Note: the PDK is modified. The flow below ran on IHP SG13G2 with a modified .lib file, in which the cells' delays, pin capacitances and power were randomly rescaled. The results are therefore not those of the original IHP SG13G2. The other PDK files (.lef, .gds, wire RC) are unchanged.

$ cat src/rtl/control_unit.sv
// Instruction sequencer for the 16-bit accumulator CPU: fetch/decode timing (T0-T5)
// and per-step datapath strobes decoded from the registered mode, step counter and IR.
module control_unit (
  input  logic        clk,
  input  logic        rst_n,
  input  logic        i_start,
  input  logic [15:0] i_instr,
  input  logic        i_ac_pos,
  input  logic        i_ac_neg,
  input  logic        i_ac_zero,
  input  logic        i_e,
  input  logic        i_dr_zero,
  output logic [2:0]  o_sc,
  output logic [11:0] o_addr,
  output logic        o_read,
  output logic        o_write,
  output logic        o_we,
  output logic        o_reg_ref,
  output logic        o_mem_ref,
  output logic        o_ind_addr,
  output logic        o_clr_sc,
  output logic        o_clr_ac,
  output logic        o_clr_e,
  output logic        o_comp_ac,
  output logic        o_comp_e,
  output logic        o_cir_r,
  output logic        o_cir_l,
  output logic        o_inc_ac,
  output logic        o_skip,
  output logic        o_and,
  output logic        o_add,
  output logic        o_load,
  output logic        o_load_ac,
  output logic        o_store,
  output logic        o_branch,
  output logic        o_bsa,
  output logic        o_isz,
  output logic        o_is_idle
);

  typedef enum logic {IDLE, RUN} mode_t;

  mode_t       mode;
  logic [2:0]  sc;
  logic [15:0] ir;

  logic [2:0]  op;
  logic        ind;
  logic        rr;
  logic [3:0]  top_bit;
  logic        any_bit;
  logic [2:0]  last_step;
  logic        hlt;

  assign op  = ir[14:12];
  assign ind = ir[15];
  assign rr  = (op == 3'd7) && !ind;
  assign hlt = rr && (ir[11:0] == 12'h001);

  // Register-reference bits are prioritised: the highest set bit wins.
  always_comb begin
    top_bit = 4'd0;
    any_bit = 1'b0;
    for (int b = 0; b < 12; b++) begin
      if (ir[b]) begin
        top_bit = 4'(b);
        any_bit = 1'b1;
      end
    end
  end

  always_comb begin
    case (op)
      3'd3, 3'd4, 3'd7: last_step = 3'd3;
      3'd6:             last_step = 3'd5;
      default:          last_step = 3'd4;
    endcase
  end

  always_ff @(posedge clk) begin
    if (!rst_n) begin
      mode <= IDLE;
      sc   <= 3'd0;
      ir   <= 16'h0000;
    end else begin
      case (mode)
        IDLE: begin
          sc <= 3'd0;
          if (i_start) mode <= RUN;
        end
        RUN: begin
          if (sc == 3'd1) ir <= i_instr;
          // last_step is at least 3, so the stale IR seen during T0/T1 never ends an instruction
          if (sc == last_step) begin
            sc <= 3'd0;
            if (hlt) mode <= IDLE;
          end else begin
            sc <= sc + 3'd1;
          end
        end
        default: begin
          mode <= IDLE;
          sc   <= 3'd0;
        end
      endcase
    end
  end

  assign o_sc      = sc;
  assign o_addr    = ir[11:0];
  assign o_is_idle = (mode == IDLE);

  always_comb begin
    o_read = 1'b0;    o_write = 1'b0;   o_we = 1'b0;
    o_reg_ref = 1'b0; o_mem_ref = 1'b0; o_ind_addr = 1'b0;
    o_clr_sc = 1'b0;  o_clr_ac = 1'b0;  o_clr_e = 1'b0;
    o_comp_ac = 1'b0; o_comp_e = 1'b0;  o_cir_r = 1'b0;
    o_cir_l = 1'b0;   o_inc_ac = 1'b0;  o_skip = 1'b0;
    o_and = 1'b0;     o_add = 1'b0;     o_load = 1'b0;
    o_load_ac = 1'b0; o_store = 1'b0;   o_branch = 1'b0;
    o_bsa = 1'b0;     o_isz = 1'b0;
    if (mode == RUN) begin
      case (sc)
        3'd0: o_read = 1'b1;
        3'd1: ;
        3'd2: begin
          o_read     = (op != 3'd7) && ind;
          o_ind_addr = (op != 3'd7) && ind;
        end
        default: begin
          o_mem_ref = (op != 3'd7);
          o_reg_ref = rr;
          o_clr_sc  = (sc == last_step);
          case (op)
            3'd0, 3'd1, 3'd2: begin
              o_read    = (sc == 3'd3);
              o_and     = (sc == 3'd4) && (op == 3'd0);
              o_add     = (sc == 3'd4) && (op == 3'd1);
              o_load    = (sc == 3'd4) && (op == 3'd2);
              o_load_ac = (sc == 3'd4);
            end
            3'd3: begin
              o_write = 1'b1;
              o_we    = 1'b1;
              o_store = 1'b1;
            end
            3'd4: o_branch = 1'b1;
            3'd5: begin
              o_bsa    = (sc == 3'd3);
              o_write  = (sc == 3'd3);
              o_we     = (sc == 3'd3);
              o_branch = (sc == 3'd4);
            end
            3'd6: begin
              o_read  = (sc == 3'd3);
              o_isz   = (sc == 3'd4);
              o_write = (sc == 3'd5);
              o_we    = (sc == 3'd5);
              o_skip  = (sc == 3'd5) && i_dr_zero;
            end
            default: begin
              if (rr && any_bit) begin
                case (top_bit)
                  4'd11: o_clr_ac  = 1'b1;
                  4'd10: o_clr_e   = 1'b1;
                  4'd9:  o_comp_ac = 1'b1;
                  4'd8:  o_comp_e  = 1'b1;
                  4'd7:  o_cir_r   = 1'b1;
                  4'd6:  o_cir_l   = 1'b1;
                  4'd5:  o_inc_ac  = 1'b1;
                  4'd4:  o_skip    = i_ac_pos;
                  4'd3:  o_skip    = i_ac_neg;
                  4'd2:  o_skip    = i_ac_zero;
                  4'd1:  o_skip    = ~i_e;
                  default: ;
                endcase
              end
            end
          endcase
        end
      endcase
    end
  end

endmodule
$ cat config.mk
export PLATFORM = ihp-sg13g2
export DESIGN_NAME = control_unit
export DESIGN_NICKNAME = d
export VERILOG_FILES = /design/src/rtl/control_unit.sv
export SDC_FILE = /design/constraint.sdc
export NUM_CORES = 1
export LEC_CHECK = 0
export BUFFER_PORTS_ARGS = -buffer_cell sg13g2_buf_2
export CORE_AREA = 20 20 94 90
export DETAILED_ROUTE_END_ITERATION = 7
export DIE_AREA = 0 0 114 110
export GPL_ROUTABILITY_DRIVEN = 1
export GPL_TIMING_DRIVEN = 0
export LIB_FILES = /design/modified/sg13g2_stdcell_typ_1p20V_25C.lib
export MAX_ROUTING_LAYER = Metal4
export PLACE_DENSITY = 0.85
export SLEW_MARGIN = 30
export SYNTH_ARGS = -nofsm -noshare
export SYNTH_HDL_FRONTEND = slang
export SYNTH_SLANG_ARGS = --single-unit
export TNS_END_PERCENT = 10
$ cat constraint.sdc
create_clock -name clk -period 2.8 [get_ports clk]
set_clock_uncertainty 0.05 [all_clocks]
set_input_delay 0.42 -clock clk [delete_from_list [all_inputs] [get_ports clk]]
set_output_delay 0.42 -clock clk [all_outputs]
set_load 0.05 [all_outputs]
$ cat ihp-sg13g2_excerpts/config.mk
# From ihp-sg13g2/config.mk (excerpt)
# A value set with ?= is a default, which the design's own settings replace.
export DONT_USE_CELLS += \
sg13g2_lgcp_1 \
sg13g2_sighold \
sg13g2_slgcp_1 \
sg13g2_dfrbp_2
export IO_PLACER_V ?= Metal2
export IO_PLACER_H ?= Metal3
export MIN_ROUTING_LAYER    ?= Metal2
export MAX_ROUTING_LAYER    ?= Metal5
$ cat ihp-sg13g2_excerpts/tech.lef
# From ihp-sg13g2/lef/sg13g2_tech.lef (excerpt)
LAYER Metal1
  TYPE ROUTING ;
  DIRECTION HORIZONTAL ;
  PITCH 0.42 ;
  WIDTH 0.16 ;
END Metal1
LAYER Metal2
  TYPE ROUTING ;
  DIRECTION VERTICAL ;
  PITCH 0.48 ;
  WIDTH 0.20 ;
END Metal2
LAYER Metal3
  TYPE ROUTING ;
  DIRECTION HORIZONTAL ;
  PITCH 0.42 ;
  WIDTH 0.20 ;
END Metal3
LAYER Metal4
  TYPE ROUTING ;
  DIRECTION VERTICAL ;
  PITCH 0.48 ;
  WIDTH 0.20 ;
END Metal4
LAYER Metal5
  TYPE ROUTING ;
  DIRECTION HORIZONTAL ;
  PITCH 0.42 ;
  WIDTH 0.20 ;
END Metal5
# From ihp-sg13g2/lef/sg13g2_stdcell.lef (excerpt)
SITE CoreSite
  CLASS CORE ;
  SIZE 0.48 BY 3.78 ;
END CoreSite
$ cat ihp-sg13g2_excerpts/setRC.tcl
# From ihp-sg13g2/setRC.tcl (excerpt)
# kohm/um and pF/um, for estimates until the routed wires are extracted.
set_layer_rc -layer Metal2 -resistance 2.53519E-03 -capacitance 1.69121E-04
set_layer_rc -layer Metal3 -resistance 1.54329E-03 -capacitance 1.82832E-04
set_layer_rc -layer Metal4 -resistance 6.31424E-04 -capacitance 1.66454E-04
set_layer_rc -layer Metal5 -resistance 6.84051E-04 -capacitance 8.57431E-05
set_wire_rc -signal -resistance 2.07259E-03 -capacitance 1.73072E-04
set_wire_rc -clock -resistance 2.48603E-03 -capacitance 1.44812E-04
$ cat ihp-sg13g2_excerpts/modified/cells.lib
/* Modified .lib (not the original IHP SG13G2 values) */
/* An excerpt, not the whole library; the values are the modified ones that the flow read. It holds,
   for a selection of cell families, the type with the most total area after synthesis. Some cells
   of the worst setup path after layout are included. Delay tables are given for some arcs of that
   path, cut to the rows and columns near its slews and loads. Further tables are examples, with
   their first few index points only. Everything else is left out. */
/* /design/modified/sg13g2_stdcell_typ_1p20V_25C.lib (modified) */
library (sg13g2_stdcell_typ_1p20V_25C) {
  delay_model : table_lookup;
  capacitive_load_unit (1,pf);
  leakage_power_unit : "1pW";
  time_unit : "1ns";
  voltage_unit : "1V";
  nom_voltage : 1.2;
  power_lut_template (POWER_7x7ds1) {
    variable_1 : input_transition_time;
    variable_2 : total_output_net_capacitance;
  }
  lu_table_template (TIMING_DELAY_7x7ds1) {
    variable_1 : input_net_transition;
    variable_2 : total_output_net_capacitance;
  }
  power_lut_template (passive_POWER_7x1ds1) {
    variable_1 : input_transition_time;
  }
  cell (sg13g2_a21o_1) {
    area : 12.7008;
    cell_leakage_power : 145.632;
    pin (X) {
      direction : "output";
      function : "((A1*A2)+B1)";
      timing () {
        related_pin : "A1";
        timing_sense : positive_unate;
        timing_type : combinational;
        cell_rise (TIMING_DELAY_7x7ds1) {
          index_1 ("0.0186, 0.0966, 0.174");
          index_2 ("0.001, 0.0234");
          values ( \
            "0.0436151, 0.0817884", \
            "0.0629872, 0.101228", \
            "0.0767162, 0.115563" \
          );
        }
      }
    }
    pin (A1) {
      direction : "input";
      capacitance : 0.002473;
    }
    pin (A2) {
      direction : "input";
      capacitance : 0.00255468;
    }
    pin (B1) {
      direction : "input";
      capacitance : 0.00239478;
    }
  }
  cell (sg13g2_and2_1) {
    area : 9.072;
    cell_leakage_power : 133.482;
    pin (X) {
      direction : "output";
      function : "(A*B)";
      timing () {
        related_pin : "A";
        timing_sense : positive_unate;
        timing_type : combinational;
        cell_rise (TIMING_DELAY_7x7ds1) {
          index_1 ("0.0186, 0.0966, 0.174");
          index_2 ("0.001, 0.0234");
          values ( \
            "0.0404415, 0.0824", \
            "0.0600772, 0.102629", \
            "0.0729627, 0.116019" \
          );
        }
      }
      internal_power () {
        related_pin : "B";
        rise_power (POWER_7x7ds1) {
          index_1 ("0.0186, 0.0966, 0.174");
          index_2 ("0.001, 0.0234, 0.039");
          values ( \
            "0.0143828, 0.0151235, 0.0151279", \
            "0.013929, 0.0145921, 0.0147694", \
            "0.0138463, 0.0143991, 0.0144631" \
          );
        }
      }
    }
    pin (A) {
      direction : "input";
      capacitance : 0.00216118;
    }
    pin (B) {
      direction : "input";
      capacitance : 0.0021557;
    }
  }
  cell (sg13g2_buf_1) {
    area : 7.2576;
    cell_leakage_power : 99.2853;
    pin (X) {
      direction : "output";
      function : "A";
    }
    pin (A) {
      direction : "input";
      capacitance : 0.0026029;
    }
  }
  cell (sg13g2_buf_2) {
    area : 9.072;
    pin (X) {
      direction : "output";
      function : "A";
      timing () {
        related_pin : "A";
        timing_sense : positive_unate;
        timing_type : combinational;
        cell_rise (TIMING_DELAY_7x7ds1) {
          index_1 ("0.0186, 0.0966");
          index_2 ("0.0468, 0.078");
          values ( \
            "0.0883414, 0.118977", \
            "0.115306, 0.145908" \
          );
        }
      }
    }
    pin (A) {
      direction : "input";
      capacitance : 0.00301215;
    }
  }
  cell (sg13g2_dfrbpq_1) {
    area : 48.9888;
    cell_leakage_power : 433.939;
    pin (Q) {
      direction : "output";
      function : "IQ";
      timing () {
        related_pin : "CLK";
        timing_sense : non_unate;
        timing_type : rising_edge;
        cell_rise (TIMING_DELAY_7x7ds1) {
          index_1 ("0.0186, 0.0966");
          index_2 ("0.001, 0.0234, 0.039");
          values ( \
            "0.157875, 0.223772, 0.267521", \
            "0.195822, 0.262299, 0.306165" \
          );
        }
      }
    }
    pin (CLK) {
      direction : "input";
      capacitance : 0.00288047;
      internal_power () {
        rise_power (passive_POWER_7x1ds1) {
          index_1 ("0.0186, 0.0966, 0.174");
          values ( \
            "0.0190005, 0.0183361, 0.0183815" \
          );
        }
      }
    }
    pin (D) {
      direction : "input";
      capacitance : 0.0014764;
    }
    pin (RESET_B) {
      direction : "input";
      capacitance : 0.00529013;
    }
    ff (IQ,IQN) {
      clear : "RESET_B'";
      clocked_on : "CLK";
      next_state : "D";
    }
  }
  cell (sg13g2_inv_1) {
    area : 5.4432;
    cell_leakage_power : 62.3732;
    pin (Y) {
      direction : "output";
      function : "!(A)";
      timing () {
        related_pin : "A";
        timing_sense : negative_unate;
        timing_type : combinational;
        cell_rise (TIMING_DELAY_7x7ds1) {
          index_1 ("0.0186, 0.0966, 0.174");
          index_2 ("0.001, 0.0234, 0.039");
          values ( \
            "0.0121332, 0.0500892, 0.0756008", \
            "0.0235017, 0.0751536, 0.101682", \
            "0.029181, 0.0950077, 0.12463" \
          );
        }
      }
    }
    pin (A) {
      direction : "input";
      capacitance : 0.0026954;
    }
  }
  cell (sg13g2_mux2_1) {
    area : 18.144;
    cell_leakage_power : 179.827;
    pin (X) {
      direction : "output";
      function : "(!S*A0)+(S*A1)";
      timing () {
        related_pin : "A0";
        timing_sense : positive_unate;
        timing_type : combinational;
        cell_rise (TIMING_DELAY_7x7ds1) {
          index_1 ("0.0186, 0.0966, 0.174");
          index_2 ("0.001, 0.0234");
          values ( \
            "0.0629876, 0.119291", \
            "0.0913016, 0.14787", \
            "0.110569, 0.16785" \
          );
        }
      }
      internal_power () {
        related_pin : "S";
        rise_power (POWER_7x7ds1) {
          index_1 ("0.0186, 0.0966, 0.174");
          index_2 ("0.001, 0.0234");
          values ( \
            "0.00989368, 0.0103085", \
            "0.00979412, 0.0101879", \
            "0.00976011, 0.0100768" \
          );
        }
      }
    }
    pin (A0) {
      direction : "input";
      capacitance : 0.00336447;
    }
    pin (A1) {
      direction : "input";
      capacitance : 0.00349038;
    }
    pin (S) {
      direction : "input";
      capacitance : 0.00611088;
    }
  }
  cell (sg13g2_nand2_1) {
    area : 7.2576;
    cell_leakage_power : 58.4968;
    pin (Y) {
      direction : "output";
      function : "!(A*B)";
    }
    pin (A) {
      direction : "input";
      capacitance : 0.00242418;
    }
    pin (B) {
      direction : "input";
      capacitance : 0.00250162;
    }
  }
  cell (sg13g2_nand4_1) {
    area : 10.8864;
    pin (Y) {
      direction : "output";
      function : "!(A*B*C*D)";
      timing () {
        related_pin : "A";
        timing_sense : negative_unate;
        timing_type : combinational;
        cell_fall (TIMING_DELAY_7x7ds1) {
          index_1 ("0.174, 0.3294, 0.6408");
          index_2 ("0.001, 0.0234, 0.039");
          values ( \
            "0.0569537, 0.169537, 0.23883", \
            "0.0717164, 0.203181, 0.275922", \
            "0.0933453, 0.256685, 0.340348" \
          );
        }
      }
    }
    pin (A) {
      direction : "input";
      capacitance : 0.00241167;
    }
    pin (B) {
      direction : "input";
      capacitance : 0.00252869;
    }
    pin (C) {
      direction : "input";
      capacitance : 0.00254442;
    }
    pin (D) {
      direction : "input";
      capacitance : 0.00251945;
    }
  }
  cell (sg13g2_nor3_1) {
    area : 9.072;
    cell_leakage_power : 119.806;
    pin (Y) {
      direction : "output";
      function : "!(A+B+C)";
    }
    pin (A) {
      direction : "input";
      capacitance : 0.00349274;
    }
    pin (B) {
      direction : "input";
      capacitance : 0.00350582;
    }
    pin (C) {
      direction : "input";
      capacitance : 0.00336256;
    }
  }
  cell (sg13g2_nor4_2) {
    area : 21.7728;
    pin (Y) {
      direction : "output";
      function : "!(A+B+C+D)";
      timing () {
        related_pin : "C";
        timing_sense : negative_unate;
        timing_type : combinational;
        cell_rise (TIMING_DELAY_7x7ds1) {
          index_1 ("0.0186, 0.0966, 0.174, 0.3294");
          index_2 ("0.001, 0.0468, 0.078");
          values ( \
            "0.0786811, 0.315195, 0.473815", \
            "0.0990419, 0.337661, 0.496761", \
            "0.112729, 0.358549, 0.517854", \
            "0.13236, 0.400873, 0.561674" \
          );
        }
      }
    }
    pin (A) {
      direction : "input";
      capacitance : 0.0066803;
    }
    pin (B) {
      direction : "input";
      capacitance : 0.00663191;
    }
    pin (C) {
      direction : "input";
      capacitance : 0.00657959;
    }
    pin (D) {
      direction : "input";
      capacitance : 0.00641941;
    }
  }
  cell (sg13g2_o21ai_1) {
    area : 9.072;
    cell_leakage_power : 116.509;
    pin (Y) {
      direction : "output";
      function : "!((A1+A2)*B1)";
      timing () {
        related_pin : "A1";
        timing_sense : negative_unate;
        timing_type : combinational;
        cell_rise (TIMING_DELAY_7x7ds1) {
          index_1 ("0.0186, 0.0966");
          index_2 ("0.001, 0.0234");
          values ( \
            "0.0407733, 0.136412", \
            "0.0581625, 0.15618" \
          );
        }
      }
    }
    pin (A1) {
      direction : "input";
      capacitance : 0.00330412;
    }
    pin (A2) {
      direction : "input";
      capacitance : 0.00327379;
    }
    pin (B1) {
      direction : "input";
      capacitance : 0.00314544;
    }
  }
  cell (sg13g2_or2_1) {
    area : 9.072;
    cell_leakage_power : 119.491;
    pin (X) {
      direction : "output";
      function : "(A+B)";
    }
    pin (A) {
      direction : "input";
      capacitance : 0.00241938;
    }
    pin (B) {
      direction : "input";
      capacitance : 0.00225118;
    }
  }
  cell (sg13g2_or4_1) {
    area : 14.5152;
    pin (X) {
      direction : "output";
      function : "(A+B+C+D)";
      timing () {
        related_pin : "A";
        timing_sense : positive_unate;
        timing_type : combinational;
        cell_fall (TIMING_DELAY_7x7ds1) {
          index_1 ("0.0186, 0.0966");
          index_2 ("0.001, 0.0234");
          values ( \
            "0.124838, 0.183106", \
            "0.142382, 0.200636" \
          );
        }
      }
    }
    pin (A) {
      direction : "input";
      capacitance : 0.00253609;
    }
    pin (B) {
      direction : "input";
      capacitance : 0.00244721;
    }
    pin (C) {
      direction : "input";
      capacitance : 0.0024151;
    }
    pin (D) {
      direction : "input";
      capacitance : 0.00233464;
    }
  }
  cell (sg13g2_tiehi) {
    area : 7.2576;
    cell_leakage_power : 46.4529;
    pin (L_HI) {
      direction : "output";
      function : "1";
    }
  }
  cell (sg13g2_xnor2_1) {
    area : 14.5152;
    cell_leakage_power : 253.197;
    pin (Y) {
      direction : "output";
      function : "!(A^B)";
      timing () {
        related_pin : "A";
        timing_sense : non_unate;
        timing_type : combinational;
        cell_rise (TIMING_DELAY_7x7ds1) {
          index_1 ("0.0186, 0.0966");
          index_2 ("0.001, 0.0234");
          values ( \
            "0.0369893, 0.126762", \
            "0.0557177, 0.148636" \
          );
        }
      }
    }
    pin (A) {
      direction : "input";
      capacitance : 0.00500339;
    }
    pin (B) {
      direction : "input";
      capacitance : 0.0045286;
    }
  }
}
# results with the modified .lib
**Cells and area after synthesis, for the excerpt's cell types**

Instances and area:

| library cell | number | area of all instances (um2) |
|---|---|---|
| dfrbpq_1 | 20 | 979.8 |
| and2_1 | 25 | 226.8 |
| mux2_1 | 12 | 217.7 |
| nor3_1 | 15 | 136.1 |
| buf_1 | 16 | 116.1 |
| o21ai_1 | 12 | 108.9 |
| nand2_1 | 13 | 94.3 |
| a21o_1 | 4 | 50.8 |
| inv_1 | 8 | 43.5 |
| nand4_1 | 4 | 43.5 |
| nor4_2 | 2 | 43.5 |
| xnor2_1 | 2 | 29.0 |
| or2_1 | 3 | 27.2 |
| or4_1 | 1 | 14.5 |
| tiehi | 1 | 7.3 |
| types not in the excerpt (13) | 47 | 439.0 |
| total | 185 | 2578.2 |

**Slew, load and delay along the final worst setup path**

Extracted parasitics: loads include the wires, and delays are computed at the effective capacitance, not at the whole load.

- Kind: register to output
- Launch clock arrival: 0.1258 ns

Arcs:

| library cell | timing arc | edge in and out | wire delay to the input (ns) | input slew (ns) | output load (pF) | arc delay (ns) |
|---|---|---|---|---|---|---|
| dfrbpq_1 | CLK -> Q | rise -> rise | 0.0000 | 0.0279 | 0.0338 | 0.2570 |
| nand3_1 | A -> Y | rise -> fall | 0.0009 | 0.1438 | 0.0265 | 0.1440 |
| nor4_2 | C -> Y | fall -> rise | 0.0002 | 0.1349 | 0.0216 | 0.2148 |
| nand4_1 | A -> Y | rise -> fall | 0.0002 | 0.2044 | 0.0074 | 0.0930 |
| or4_1 | A -> X | fall -> fall | 0.0001 | 0.0772 | 0.0033 | 0.1441 |
| nand3_1 | A -> Y | fall -> rise | 0.0000 | 0.0285 | 0.0043 | 0.0214 |
| buf_2 | A -> X | rise -> rise | 0.0000 | 0.0246 | 0.0551 | 0.0979 |

- Arrival time: 1.1005 ns
- Data required time: 2.3300 ns
- Slack: 1.2295 ns

# results with the modified .lib
==> impl_results.md <==
* Register area share after synthesis at 0.380
* Share of the synthesized area in the top cell type at 0.380
* Pwr dens at 262 nW/um2
* Clk root buf: buf_4
* Worst path cell trace: nand3_1 -> nor4_2 -> nand4_1 -> or4_1 -> nand3_1 -> buf_2
* Worst Setup Start Kind: flop
* Worst hold slack at 0.299 ns
* Fin Setup TNS at 0 ns
* Fin crit share at 0.561
* Num rows at 17
* Crit path time final at 1.57 ns
* Slowest-stage cell, CP: dfrbpq_1
* Synthesized flop and latch total at 20
* Antenna Cells at 0
* # setup viols final at 0
* Routed Wire Length at 6230 um
* Worst EP arrival at 1.10 ns
* Most used cell, CP: nand3_1
* Core area at 4720 um2
* Leak at 80.6 nW
* Mapped Area at 2580 um2
* Total CTS buffers at 5
* Antenna violations before repair at 0
* Top delay family on crit path: simple AND/OR/NAND/NOR gates
* Buf+Inv Stages, Crit Path at 1
* Max rail drop VDD at 2360 uV
* Drt drc at 0
* Area delta synth->final at 32.2%
* Synth cell types at 28
* Setup CP Type: reg -> out
* Final core occ at 0.722
* Synthesis Warnings at 1
* CTS sink cnt at 20
* DR WL/cell at 22.3 um
* Routability cong. at 0.626
* # hold bufs at CTS at 0
* Post-DRT Antenna Nets at 0
* Pins over their fanout limit at 0
* Critical Path RT at 2.33 ns
* Leading area contributor after synthesis: dfrbpq_1
* CTS Buffer Depth at 2
* Nature of the critical path endpoint: output port
* Outcome: completed
* Post-DP HPWL at 5240 um
* IO Pins at 63
* Pre-CTS setup slack at 1.38 ns
* Worst hold path type: reg -> reg
* Htree depth at 2
* GRT Total Usage at 0.0971
* Commonest cells after routing, fill and taps aside: buf_2, and2_1, buf_1
* Skew-Pair Late Insertion Delay at 0.13 ns
* Via Count at 1,454
* IO Port Bufs at 62
* Slew margin rel. at 0.917
* Pins over their slew limit at 0
* Final worst setup slack at 1.23 ns
* Vias in the first global route at 1,479
* Die Ht at 110 um
* RSZ-0062 raised after global routing: false
* Most common cell after layout, fill and taps aside: buf_2
* Fmax at 0.637 GHz
* Hold violation count in the final report at 0
* Synthesized area per cell at 13.9 um2
* Tap Cells at 0
* Die area at 12,500 um2
* CP peak stage delay at 0.26 ns
* Synth area leaders: dfrbpq_1, and2_1, mux2_1, nor3_1, buf_1
* Ratio of cells with drive above 1 in the final layout at 0.254
* Slew @ Worst Pin at 0.208 ns
* DR iter-0 viols at 66
* Fillers at 266
* Final nets at 305
* Main synth FF type: dfrbpq_1
* # resized after CTS at 0
* 1st-pass router iterations at 4
* Largest net degree at the start of global routing at 9
* Starting Density at 0.546
* Die X at 114 um
* Post-Syn Instances at 185
* Postcts setup bufs at 0
* CTS tree: built
* Setup slack, reg-to-reg at 1.56 ns
* Gr ovfl total at 0
* Max Cap Viol at 0
* Vias per inst at 5.21
* First-pass GRT wire length at 9710 um
* Clock-pin slew on the worst setup and hold paths at 0.03 ns
* Maximum fanout along the worst path at 8
synthesized netlist by cell type, types with 2 or more instances:
cell type / instances
a21oi_1: 4
a21o_1: 4
nand4_1: 4
buf_1: 16
or2_1: 3
nand2b_1: 4
o21ai_1: 12
mux2_1: 12
nor2_1: 14
nand2_1: 13
and2_1: 25
nor4_2: 2
nor3_1: 15
and3_1: 2
inv_1: 8
nand3_1: 7
a22oi_1: 2
nor2b_1: 8
dfrbpq_1: 20
xnor2_1: 2
area by class of cell:
class / count / area (um2) / share of cell area
timing repair buffer: 70 / 621 / 0.182
inverter: 8 / 43.5 / 0.0128
buffer: 17 / 131 / 0.0383
multi-input combinational: 139 / 1420 / 0.416
clock buffer: 5 / 72.6 / 0.0213
sequential: 20 / 980 / 0.287
tie: 20 / 145 / 0.0426
where the power goes:
| group | internal, mW | total (mW) | switching [mW] |
|---|---|---|---|
| registers | 0.680 | 0.685 | 0.00550 |
| logic | 0.0359 | 0.0740 | 0.0381 |
| clock network | 0.0743 | 0.135 | 0.0605 |
cell families after synthesis:
logic type,Yosys count,synth area share
buffers and inverters,25,0.0676
other,1,0.00282
AOI/OAI and AO/OA,23,0.0901
xor gates and xnor gates,2,0.0113
and+or+nand+nor,102,0.364
muxes,12,0.0845
DFF,20,0.380
tightest hold or removal path, cell delays in order (launching register included):
cell and delay (ns):
dfrbpq_1 0.21, inv_1 0.03, o21ai_1 0.04, and2_1 0.04
registers in the layout, summed over array words and instances, names as in the netlist:
name and flops:
o_sc 3, mode 1, ir 16
worst paths after layout:
| kind | start | end | cells past startpoint |
|---|---|---|---|
| max | ir[12] | o_skip | 6 |
| max reg2reg | o_sc[0] | ir[9] | 7 |
| min | ir[4] | ir[4] | 3 |
| min reg2reg | ir[4] | ir[4] | 3 |
routing by layer:
metal / vias to the layer above / wire [um] / global-route usage
Metal3: 31 / 2730 / 0.109
Metal2: 619 / 3360 / 0.180
Metal5: - / 0 / -
Metal4: 0 / 143 / 0
Metal1: 804 / - / -
stage by stage:
stage	power (mW)	area [um2]	std cells
floorplan	0.737	2720	204
global placement	0.760	3280	266
detailed placement	0.764	3340	274
CTS	0.898	3410	279
global route	0.920	3410	279
finish	0.894	3410	279
No activity file was read; power rests on OpenSTA's default activity.
